## config.mk

```make
export PLATFORM = asap7
export DESIGN_NAME = sub32_sequential
export DESIGN_NICKNAME = d
export VERILOG_FILES = /design/src/rtl/sub32_sequential.sv
export SDC_FILE = /design/constraint.sdc
export NUM_CORES = 1
export LEC_CHECK = 0
export ABC_AREA = 1
export BUFFER_PORTS_ARGS = -buffer_cell BUFx3_ASAP7_75t_R
export CAP_MARGIN = 10
export CORE_MARGIN = 2
export CORE_UTILIZATION = 50
export CORNER = BC
export CTS_CLUSTER_DIAMETER = 10
export DETAILED_ROUTE_END_ITERATION = 12
export GPL_TIMING_DRIVEN = 0
export MAX_ROUTING_LAYER = M5
export PLACE_DENSITY_LB_ADDON = 0.05
export SLEW_MARGIN = 20
export SYNTH_ARGS = -nofsm -noshare
export SYNTH_HDL_FRONTEND = slang
export SYNTH_SLANG_ARGS = --single-unit
```

## constraint.sdc

```tcl
# times in ps, capacitances in fF
create_clock -name clk_i -period 429 [get_ports clk_i]
set_clock_uncertainty 15 [all_clocks]
set_input_delay 64.35 -clock clk_i [delete_from_list [all_inputs] [get_ports clk_i]]
set_output_delay 64.35 -clock clk_i [all_outputs]
set_load 2 [all_outputs]
```

## src/rtl/sub32_sequential.sv

```systemverilog
// Multi-cycle subtractor: a_i - b_i one chunk per cycle, LSB chunk first, with a registered ripple borrow.
// Optional macro SUB_SIGNED_OVF_EN adds the overflow_o port (signed overflow flag, valid with done_o).
module sub32_sequential #(
    parameter int nb_bits    = 32,
    parameter int chunk_bits = 8
) (
    input  logic               clk_i,
    input  logic               rst_ni,
    input  logic               start_i,
    input  logic [nb_bits-1:0] a_i,
    input  logic [nb_bits-1:0] b_i,
    output logic               busy_o,
    output logic               done_o,
    output logic [nb_bits-1:0] diff_o,
    output logic               borrow_o
`ifdef SUB_SIGNED_OVF_EN
    ,
    output logic               overflow_o
`endif
);

    localparam int NCHUNK = nb_bits / chunk_bits;
    localparam int CNT_W  = (NCHUNK > 1) ? $clog2(NCHUNK) : 1;
    localparam logic [CNT_W-1:0] LAST = CNT_W'(NCHUNK - 1);

    if (nb_bits % chunk_bits != 0) begin : g_chunk_check
        $error("sub32_sequential: nb_bits must be a multiple of chunk_bits");
    end

    typedef enum logic [1:0] {IDLE, RUN, DONE} state_t;

    state_t state_q, state_d;

    logic [NCHUNK-1:0][chunk_bits-1:0] a_q, b_q, diff_q;
    logic [CNT_W-1:0]                  cnt_q;
    logic                              borrow_q;
    logic [chunk_bits:0]               sub_d;
    logic                              accept;
    logic                              last_chunk;

    assign accept     = (state_q == IDLE) && start_i;
    assign last_chunk = (state_q == RUN) && (cnt_q == LAST);

    always_ff @(posedge clk_i or negedge rst_ni) begin
        if (!rst_ni) begin
            state_q <= IDLE;
        end else begin
            state_q <= state_d;
        end
    end

    always_comb begin
        state_d = state_q;
        case (state_q)
            IDLE:    if (start_i) state_d = RUN;
            RUN:     if (cnt_q == LAST) state_d = DONE;
            DONE:    state_d = IDLE;
            default: state_d = IDLE;
        endcase
    end

    always_comb begin
        busy_o = (state_q == RUN) || (state_q == DONE);
        done_o = (state_q == DONE);
    end

    // Extra top bit of the chunk-wide difference is the borrow out of this chunk.
    always_comb begin
        sub_d = {1'b0, a_q[cnt_q]} - {1'b0, b_q[cnt_q]} - {{chunk_bits{1'b0}}, borrow_q};
    end

    always_ff @(posedge clk_i or negedge rst_ni) begin
        if (!rst_ni) begin
            a_q      <= '0;
            b_q      <= '0;
            diff_q   <= '0;
            cnt_q    <= '0;
            borrow_q <= 1'b0;
        end else if (accept) begin
            a_q      <= a_i;
            b_q      <= b_i;
            cnt_q    <= '0;
            borrow_q <= 1'b0;
        end else if (state_q == RUN) begin
            diff_q[cnt_q] <= sub_d[chunk_bits-1:0];
            borrow_q      <= sub_d[chunk_bits];
            cnt_q         <= cnt_q + CNT_W'(1);
        end
    end

    assign diff_o   = diff_q;
    assign borrow_o = borrow_q;

`ifdef SUB_SIGNED_OVF_EN
    logic ovf_q;

    // Captured as the MSB chunk completes, so it is high only during DONE.
    always_ff @(posedge clk_i or negedge rst_ni) begin
        if (!rst_ni) begin
            ovf_q <= 1'b0;
        end else if (last_chunk) begin
            ovf_q <= (a_q[NCHUNK-1][chunk_bits-1] != b_q[NCHUNK-1][chunk_bits-1]) &&
                     (sub_d[chunk_bits-1] != a_q[NCHUNK-1][chunk_bits-1]);
        end else begin
            ovf_q <= 1'b0;
        end
    end

    assign overflow_o = ovf_q;
`else
    logic unused_last;
    assign unused_last = last_chunk;
`endif

endmodule

```

==> results.py, run 1 <==
metrics = {
    "sta": {
        "fmax_ghz": 2.46,
        "period_minus_slack_ps": 407,
        "tns_ps": 0,
        "fin_crit_sh": 0.949,
        "finalSetupViolations": 0,
        "maxSlewHeadroom": 0.703,
        "worst_slew_pin_slew_ps": 94.9,
        "final_hold_viol_count": 0,
        "final_max_slew_viol_count": 0,
        "rsz0062_at_grt": "no",
    },
    "cts": {
        "insertion_delay_ps": 50,
        "post_cts_resized": 0,
        "cts.root.buffer_cell": "BUFx4",
        "cts_max_path_buffers": 2,
        "clkTransAtPathRegs_ps": 23,
        "clock_sinks": 101,
        "numCtsBuffers": 9,
        "cts_max_level": 3,
        "cts_tree": "built",
    },
    "place": {
        "place_hpwl_mm": 1.38,
        "portBuffers": 101,
        "gp_congestion": 0.638,
        "dp.cells": 848,
    },
    "drt": {
        "dr.first_iter.drc_count": 91,
        "drt_pass1_iterations": 3,
        "final_antenna_net_count": 0,
        "vias_per_cell": 6.11,
        "vias": 5288,
        "wl_per_cell_um": 1.99,
        "postRouteWirelength_mm": 1.73,
        "route.detailed.drc": 0,
    },
    "grt": {
        "grt_pass1_vias": 5129,
        "grt_max_degree": 50,
        "grt_pass1_wl_mm": 2.70,
        "gr-total-overflow": 0,
        "grtUsageTotal": 0.0989,
    },
    "final_layout": {
        "layout_commonest_cell": "NOR2x1",
        "fin_nets": 839,
        "drive_above_1_share": 0.245,
        "antenna-diode-count": 0,
        "final_cell_mix": "126 x NOR2x1, 102 x BUFx3, 101 x DFFASRHQNx1, 101 x TIEHIx1, 88 x AO21x1",
        "fin_util": 0.630,
        "syn_to_final_growth_pct": 23.1,
        "fillCellCount": 870,
        "layoutNonFillerInstCount": 866,
    },
    "critical_path": {
        "end_kind": "flop",
        "critPathBufInv": 6,
        "slowest_delay_ps": 50,
        "critPathSlowestCell": "DFFASRHQNx1",
        "r2r_slack_ps": 22,
        "crit_arrival_ps": 428,
        "crit_family": "buffers and inverters",
        "path_cells": "BUFx12f, NAND2x1, INVx2, AO221x1, FAx1, INVx1, FAx1, INVx1, OAI21x1, AOI21x1, INVx1, AOI21x1, FAx1, BUFx3, AND3x1, AO21x1",
        "startpoint_type": "flop",
        "worst-setup-path-type": "flop to flop",
        "worstPathMaxFanout": 10,
        "critPathRequiredTime_ps": 450,
    },
    "synth": {
        "ys_ff_latch": 101,
        "seq_area_frac_synth": 0.481,
        "syn-mean-instance-area_um2": 0.144,
        "ys_types": 33,
        "yosysWarningCount": 1,
        "syn-cell-area_um2": 79.7,
        "synthCells": 553,
    },
    "die": {
        "die_x_um": 16.6,
        "pin_count": 102,
        "chipHeight_um": 16.6,
        "die_area_um2": 276,
        "num_rows": 46,
        "start_util": 0.512,
        "coreArea_um2": 156,
    },
    "job": {
        "max-cap-violations": 0,
    },
    "hold_path": {
        "min_path_type": "primary input to asynchronous set/reset pin",
    },
    "status": {
        "status": "completed",
    },
}
final timing paths:
kind	startpoint	endpoint	cells past startpoint
max in group asynchronous	rst_ni	b_q[25]	3
min in group clk_i	b_i[3]	b_q[3]	2
hold / removal	rst_ni	diff_o[4]	2
hold reg to reg	diff_o[0]	diff_o[0]	2
setup reg to reg	cnt_q[0]	diff_o[6]	16
setup / recovery	cnt_q[0]	diff_o[6]	16
metal layers:
metal	track usage	vias to the layer above	wire length (µm)
M7	-	-	0
M6	-	0	0
M5	0.0311	0	98
M4	0.0271	75	129
M3	0.151	229	854
M2	0.161	2914	644
M1	-	2070	-
cell type report:
class / instances / area, µm² / area share
Tap cell: 92 / 2.68 / 0.0274
Buffer: 24 / 2.77 / 0.0282
Tie cell: 101 / 4.42 / 0.0450
Clock buffer: 12 / 1.34 / 0.0137
Multi-Input combinational cell: 355 / 35.3 / 0.359
Clock inverter: 4 / 0.365 / 0.00372
Timing Repair Buffer: 105 / 9.64 / 0.0983
Inverter: 72 / 3.31 / 0.0337
Sequential cell: 101 / 38.3 / 0.390
synthesized netlist by cell type (all sizes together):
cell type,number,area (µm²)
NOR2,134,12.2
DFFASRHQN,101,38.3
AO21,89,7.80
INV,72,3.31
NAND2,35,3.30
BUF,24,2.77
OAI21,24,2.80
AND3,14,1.22
AOI21,13,1.52
OA21,9,0.919
XOR2,7,1.14
AND2,6,0.525
AOI22,6,0.875
OAI22,4,0.583
XNOR2,4,0.671
FA,3,0.612
OA221,2,0.467
OA22,2,0.292
AO221,1,0.146
AO32,1,0.117
OR2,1,0.0875
TIEHI,1,0.0437
sequential cells by signal, summed over array words and instances (netlist names):
signal    cells
cnt_q         2
borrow_o      1
a_q          32
state_q       2
b_q          32
diff_o       32
through the flow:
stage	instance area [µm²]	hold slack [ps]	setup slack, ps
CTS	98.0	5.17	9.25
floorplan	84.0	32.4	48.4
detailed placement	96.2	33.2	11.8
global placement	95.6	33.1	14.8
global route	98.1	3.96	14.5
finish	98.1	5.45	21.8
cells by family (layout without fill, tap and decap cells):
group           Yosys count  count (layout)  share of synthesized area
compound gates          151             151                      0.195
xor+xnor                 11              11                     0.0227
buf+inv                  96             217                     0.0763
other cells               1             101                   0.000549
fa+ha+maj                 3               3                    0.00769
flops                   101             101                      0.481
simple gates            190             190                      0.217
timing repair:
item | in CTS | in global routing
hold buffers | 1 | 0
endpoints found under the setup margin | 0 | 4
hold endpoints to repair | 9 | 0
setup buffers | 0 | 1
Power of run 1 is not shown: default switching activity piles up to over one toggle a cycle in this logic, so the estimate is an artifact.
==> inputs of run 2 (changes only) <==
==> constraint.sdc (replaced) <==
# times in ps, capacitances in fF
create_clock -name clk_i -period 429 [get_ports clk_i]
set_clock_uncertainty 15 [all_clocks]
set_input_delay 0 -clock clk_i [delete_from_list [all_inputs] [get_ports clk_i]]
set_output_delay 0 -clock clk_i [all_outputs]
set_load 2 [all_outputs]
==> results.py, run 2 (same netlist as run 1, synthesis figures left out) <==
metrics = {
    "cts": {
        "post_cts_resized": 0,
        "cts_max_level": 3,
        "clkTransAtPathRegs_ps": 22,
        "cts.root.buffer_cell": "BUFx4",
        "clock_sinks": 101,
        "cts_tree": "built",
        "insertion_delay_ps": 52,
        "cts_max_path_buffers": 2,
        "numCtsBuffers": 9,
    },
    "grt": {
        "grt_pass1_vias": 6167,
        "gr-total-overflow": 0,
        "use_m4": 0.0223,
        "grt_max_degree": 50,
        "use_m3": 0.181,
        "grtUsageTotal": 0.109,
        "m2_usage": 0.174,
        "top_usage_layer": "M3",
        "grt_pass1_wl_mm": 3.03,
    },
    "critical_path": {
        "worstPathMaxFanout": 10,
        "critPathRequiredTime_ps": 451,
        "startpoint_type": "flop",
        "worst-setup-path-type": "flop to flop",
        "crit_arrival_ps": 425,
        "reg2regPathDepth": 16,
        "end_kind": "flop",
    },
    "drt": {
        "vias": 7194,
        "vias_per_cell": 6.02,
        "postRouteWirelength_mm": 2.24,
        "final_antenna_net_count": 0,
        "drt_pass1_iterations": 4,
        "wl_per_cell_um": 1.87,
        "route.detailed.drc": 0,
        "dr.first_iter.drc_count": 116,
    },
    "place": {
        "gp_congestion": 0.638,
        "dp_slack_ps": 11.8,
        "place_hpwl_mm": 1.38,
        "portBuffers": 101,
    },
    "hold_path": {
        "min_path_type": "primary input to flop",
        "min_path_cells": 7,
    },
    "die": {
        "die_x_um": 16.6,
        "num_rows": 46,
        "chipHeight_um": 16.6,
        "coreArea_um2": 156,
        "start_util": 0.512,
        "die_area_um2": 276,
        "pin_count": 102,
    },
    "pwr": {
        "vdd_drop_max_mv": 10.0,
        "power.density_mw_per_mm2": 24900,
        "p_leak_nw": 60.8,
    },
    "status": {
        "status": "completed",
    },
    "sta": {
        "fmax_ghz": 2.48,
        "tns_ps": 0,
        "maxSlewHeadroom": 0.714,
        "worst_slew_pin_slew_ps": 91.6,
        "rsz0062_at_grt": "no",
        "fin_crit_sh": 0.939,
        "final_max_slew_viol_count": 0,
        "finalSetupViolations": 0,
        "final_hold_viol_count": 0,
        "worst_slack_ps": 26.3,
        "period_minus_slack_ps": 403,
    },
    "final_layout": {
        "multiInputGateArea_um2": 35.3,
        "drive_above_1_share": 0.471,
        "layout_commonest_cell": "BUFx2",
        "antenna-diode-count": 0,
        "final_cell_mix": "348 x BUFx2, 126 x NOR2x1, 102 x BUFx3",
        "fillCellCount": 685,
        "regArea_um2": 38.3,
        "fin_nets": 1169,
        "syn_to_final_growth_pct": 53.3,
    },
    "job": {
        "max-cap-violations": 0,
    },
}
-- run 2: changes by cell type in the layout (fill, tap and decap cells not counted) --
cell,delta
BUFx2,+330
-- run 2: critical path: stages, from the launching register on --
cell         delay, ps
DFFASRHQNx1         50
BUFx12f             20
NAND2x1             36
INVx2               20
AO221x1             32
FAx1                19
INVx1               14
FAx1                25
INVx1               13
OAI21x1             12
AOI21x1             19
INVx1               16
AOI21x1             14
FAx1                28
BUFx3               19
AND3x1              19
AO21x1              12
-- run 2: repair_timing --
item / in CTS / in global routing
endpoints found under the setup margin: 0 / 3
hold buffers: 174 / 157
setup buffers: 0 / 1
endpoints found under the hold margin: 168 / 67
-- run 2: area by class of cell --
type                            instances  area share
Clock inverter                          4     0.00298
Tap cell                               92      0.0220
Buffer                                 24      0.0227
Multi-Input combinational cell        355       0.289
Inverter                               72      0.0271
Clock buffer                           12      0.0110
Sequential cell                       101       0.314
Timing Repair Buffer                  435       0.276
Tie cell                              101      0.0362
-- run 2: stage by stage --
step | hold slack [ps] | cell area, µm² | total power [W] | utilization | instances
floorplan | -31.9 | 84.0 | 0.00229 | - | 653
global placement | -1.10 | 95.6 | 0.00257 | 0.614 | 846
detailed placement | -10.8 | 96.2 | 0.00260 | 0.618 | 848
CTS | -56.0 | 111 | 0.00294 | 0.711 | 1038
global route | 2.41 | 122 | 0.00314 | 0.785 | 1196
finish | 3.43 | 122 | 0.00304 | 0.785 | 1196
-- run 2: layer usage --
layer	part of all wire	routed length, µm
M5	0.044	99
M4	0.096	215
M7	0	0
M2	0.32	716
M6	0	0
M3	0.54	1210
-- run 2: power by group --
group	switching, W	leakage [nW]	internal [W]
clock	0.000123	1.31	0.0000808
sequential	0.000134	11.6	0.000611
combinational	0.00112	47.8	0.000967
total	0.00138	60.8	0.00166
-- run 2: final timing paths --
path,from,to,slack (ps)
max in group asynchronous,rst_ni,b_q[25],357
hold / removal,b_i[13],b_q[13],3
setup / recovery,cnt_q[0],diff_o[6],26
setup reg to reg,cnt_q[0],diff_o[6],26
min in group asynchronous,rst_ni,diff_o[5],5
hold reg to reg,diff_o[0],diff_o[0],33
Power figures use the tool's default switching activity.
==> inputs of run 3 (changes only) <==
--- a/config.mk
+++ b/config.mk
@@ -6,7 +6,7 @@
 export NUM_CORES = 1
 export LEC_CHECK = 0
 export ABC_AREA = 1
-export BUFFER_PORTS_ARGS = -buffer_cell BUFx3_ASAP7_75t_R
+export BUFFER_PORTS_ARGS = -buffer_cell BUFx2_ASAP7_75t_R
 export CAP_MARGIN = 10
 export CORE_MARGIN = 2
 export CORE_UTILIZATION = 50
@@ -16,7 +16,7 @@
 export GPL_TIMING_DRIVEN = 0
 export MAX_ROUTING_LAYER = M5
 export PLACE_DENSITY_LB_ADDON = 0.05
-export SLEW_MARGIN = 20
+export SLEW_MARGIN = 40
 export SYNTH_ARGS = -nofsm -noshare
 export SYNTH_HDL_FRONTEND = slang
 export SYNTH_SLANG_ARGS = --single-unit
==> results.py, run 3 (same netlist as run 1, synthesis figures left out) <==
metrics = {
    "die": {
        "chipHeight_um": 16.6,
        "pin_count": 102,
        "die_area_um2": 276,
        "coreArea_um2": 156,
        "start_util": 0.512,
        "die_x_um": 16.6,
        "num_rows": 46,
    },
    "drt": {
        "wl_per_cell_um": 1.86,
        "wl_m3_mm": 1.19,
        "dr_wl_m4_um": 191,
        "routed.top_layer": "M5",
        "dr.first_iter.drc_count": 150,
        "wl_m2_um": 737,
        "final_antenna_net_count": 0,
        "vias_per_cell": 5.98,
        "drt_pass1_iterations": 4,
        "vias": 7135,
        "route.detailed.drc": 0,
        "postRouteWirelength_mm": 2.22,
    },
    "critical_path": {
        "end_kind": "flop",
        "critPathBufInv": 6,
        "path_cells": "BUFx12f, BUFx6f, NAND2x1, OAI22x1, AO221x1, FAx1, INVx1, FAx1, INVx1, OAI21x1, AOI21x1, INVx1, AOI21x1, FAx1, BUFx3, AND3x1, AO21x1",
        "critPathRequiredTime_ps": 449,
        "worst-setup-path-type": "flop to flop",
        "crit_family": "buffers and inverters",
        "worstPathMaxFanout": 10,
        "startpoint_type": "flop",
        "critPathSlowestCell": "DFFASRHQNx1",
        "slowest_delay_ps": 50,
        "crit_arrival_ps": 428,
    },
    "final_layout": {
        "final_cell_mix": "447 x BUFx2, 126 x NOR2x1, 101 x DFFASRHQNx1, 101 x TIEHIx1, 88 x AO21x1",
        "syn_to_final_growth_pct": 51.5,
        "fin_nets": 1167,
        "antenna-diode-count": 0,
        "layout_commonest_cell": "BUFx2",
        "drive_above_1_share": 0.470,
        "fin_area_um2": 121,
    },
    "cts": {
        "insertion_delay_ps": 51,
        "cts_max_path_buffers": 2,
        "post_cts_resized": 0,
        "cts_max_level": 3,
        "clock_sinks": 101,
        "numCtsBuffers": 9,
        "cts_tree": "built",
        "clkTransAtPathRegs_ps": 22,
        "cts.root.buffer_cell": "BUFx4",
    },
    "sta": {
        "maxSlewHeadroom": 0.724,
        "tns_ps": 0,
        "finalSetupViolations": 0,
        "fin_crit_sh": 0.951,
        "final_max_slew_viol_count": 0,
        "worst_slew_pin_slew_ps": 88.4,
        "final_hold_viol_count": 0,
        "rsz0062_at_grt": "no",
        "worst_slack_ps": 21.1,
        "period_minus_slack_ps": 408,
        "fmax_ghz": 2.45,
    },
    "pwr": {
        "power.density_mw_per_mm2": 25000,
        "p_leak_nw": 58.7,
        "vdd_drop_max_mv": 9.14,
    },
    "job": {
        "max-cap-violations": 0,
    },
    "place": {
        "dp_slack_ps": 10.6,
        "place_hpwl_mm": 1.35,
        "gp_congestion": 0.633,
        "portBuffers": 101,
        "place_area_um2": 94.1,
    },
    "status": {
        "status": "completed",
    },
    "hold_path": {
        "min_path_type": "primary input to asynchronous set/reset pin",
    },
    "grt": {
        "gr-total-overflow": 0,
        "grt_pass1_wl_mm": 2.98,
        "grt_max_degree": 102,
        "grt_pass1_vias": 6113,
        "grtUsageTotal": 0.108,
    },
}
[run 3: cell types whose count changed in the layout (fill, tap and decap cells not counted), sizes merged]
cell	previous run	this run
INV	76	74
[run 3: cell type report]
class | count | area [µm²]
multi-input combinational | 355 | 35.3
inverter | 72 | 3.31
sequential | 101 | 38.3
fill | 688 | 34.9
clock buffer | 14 | 1.71
timing repair buffer | 433 | 32.1
tap | 92 | 2.68
tie | 101 | 4.42
clock inverter | 2 | 0.160
buffer | 24 | 2.77
[run 3: repair_timing]
action	4_1_cts	5_1_grt
setup buffers	0	1
setup endpoints to repair	0	4
endpoints found under the hold margin	168	168
hold buffers	174	155
[run 3: through the flow]
stage	util	power [W]	hold WS [ps]	cells
2_1_floorplan	-	0.00229	-31.9	653
6_report	0.776	0.00301	0.716	1194
4_1_cts	0.698	0.00292	-54.7	1036
5_1_grt	0.776	0.00313	1.78	1194
3_5_place_dp	0.605	0.00257	-0.0566	846
3_3_place_gp	0.605	0.00255	-0.197	846
[run 3: worst paths after layout]
kind | start | to | slack (ps) | depth (start not counted)
worst max-delay path | cnt_q[0] | diff_o[30] | 21 | 17
worst min-delay path | rst_ni | diff_o[4] | 0.7 | 6
worst max register to register | cnt_q[0] | diff_o[30] | 21 | 17
worst min register to register | diff_o[1] | diff_o[1] | 33 | 2
max in group asynchronous | rst_ni | b_q[21] | 335 | 7
min in group clk_i | b_i[26] | b_q[26] | 5 | 7
[run 3: power breakdown]
part	internal, W	switching, W
registers	0.000611	0.000134
clock network	0.000101	0.000119
logic	0.000939	0.00111
total	0.00165	0.00136
[run 3: routing by layer]
layer / GRT usage / vias to the layer above
M1: - / 2726
M2: 0.176 / 3871
M3: 0.172 / 450
M4: 0.0239 / 88
M5: 0.0314 / 0
M6: - / 0
M7: - / -
[run 3: tightest hold or removal path, delay by kind of cell]
kind                   cells  cell delay [ps]
buffers and inverters      6               90
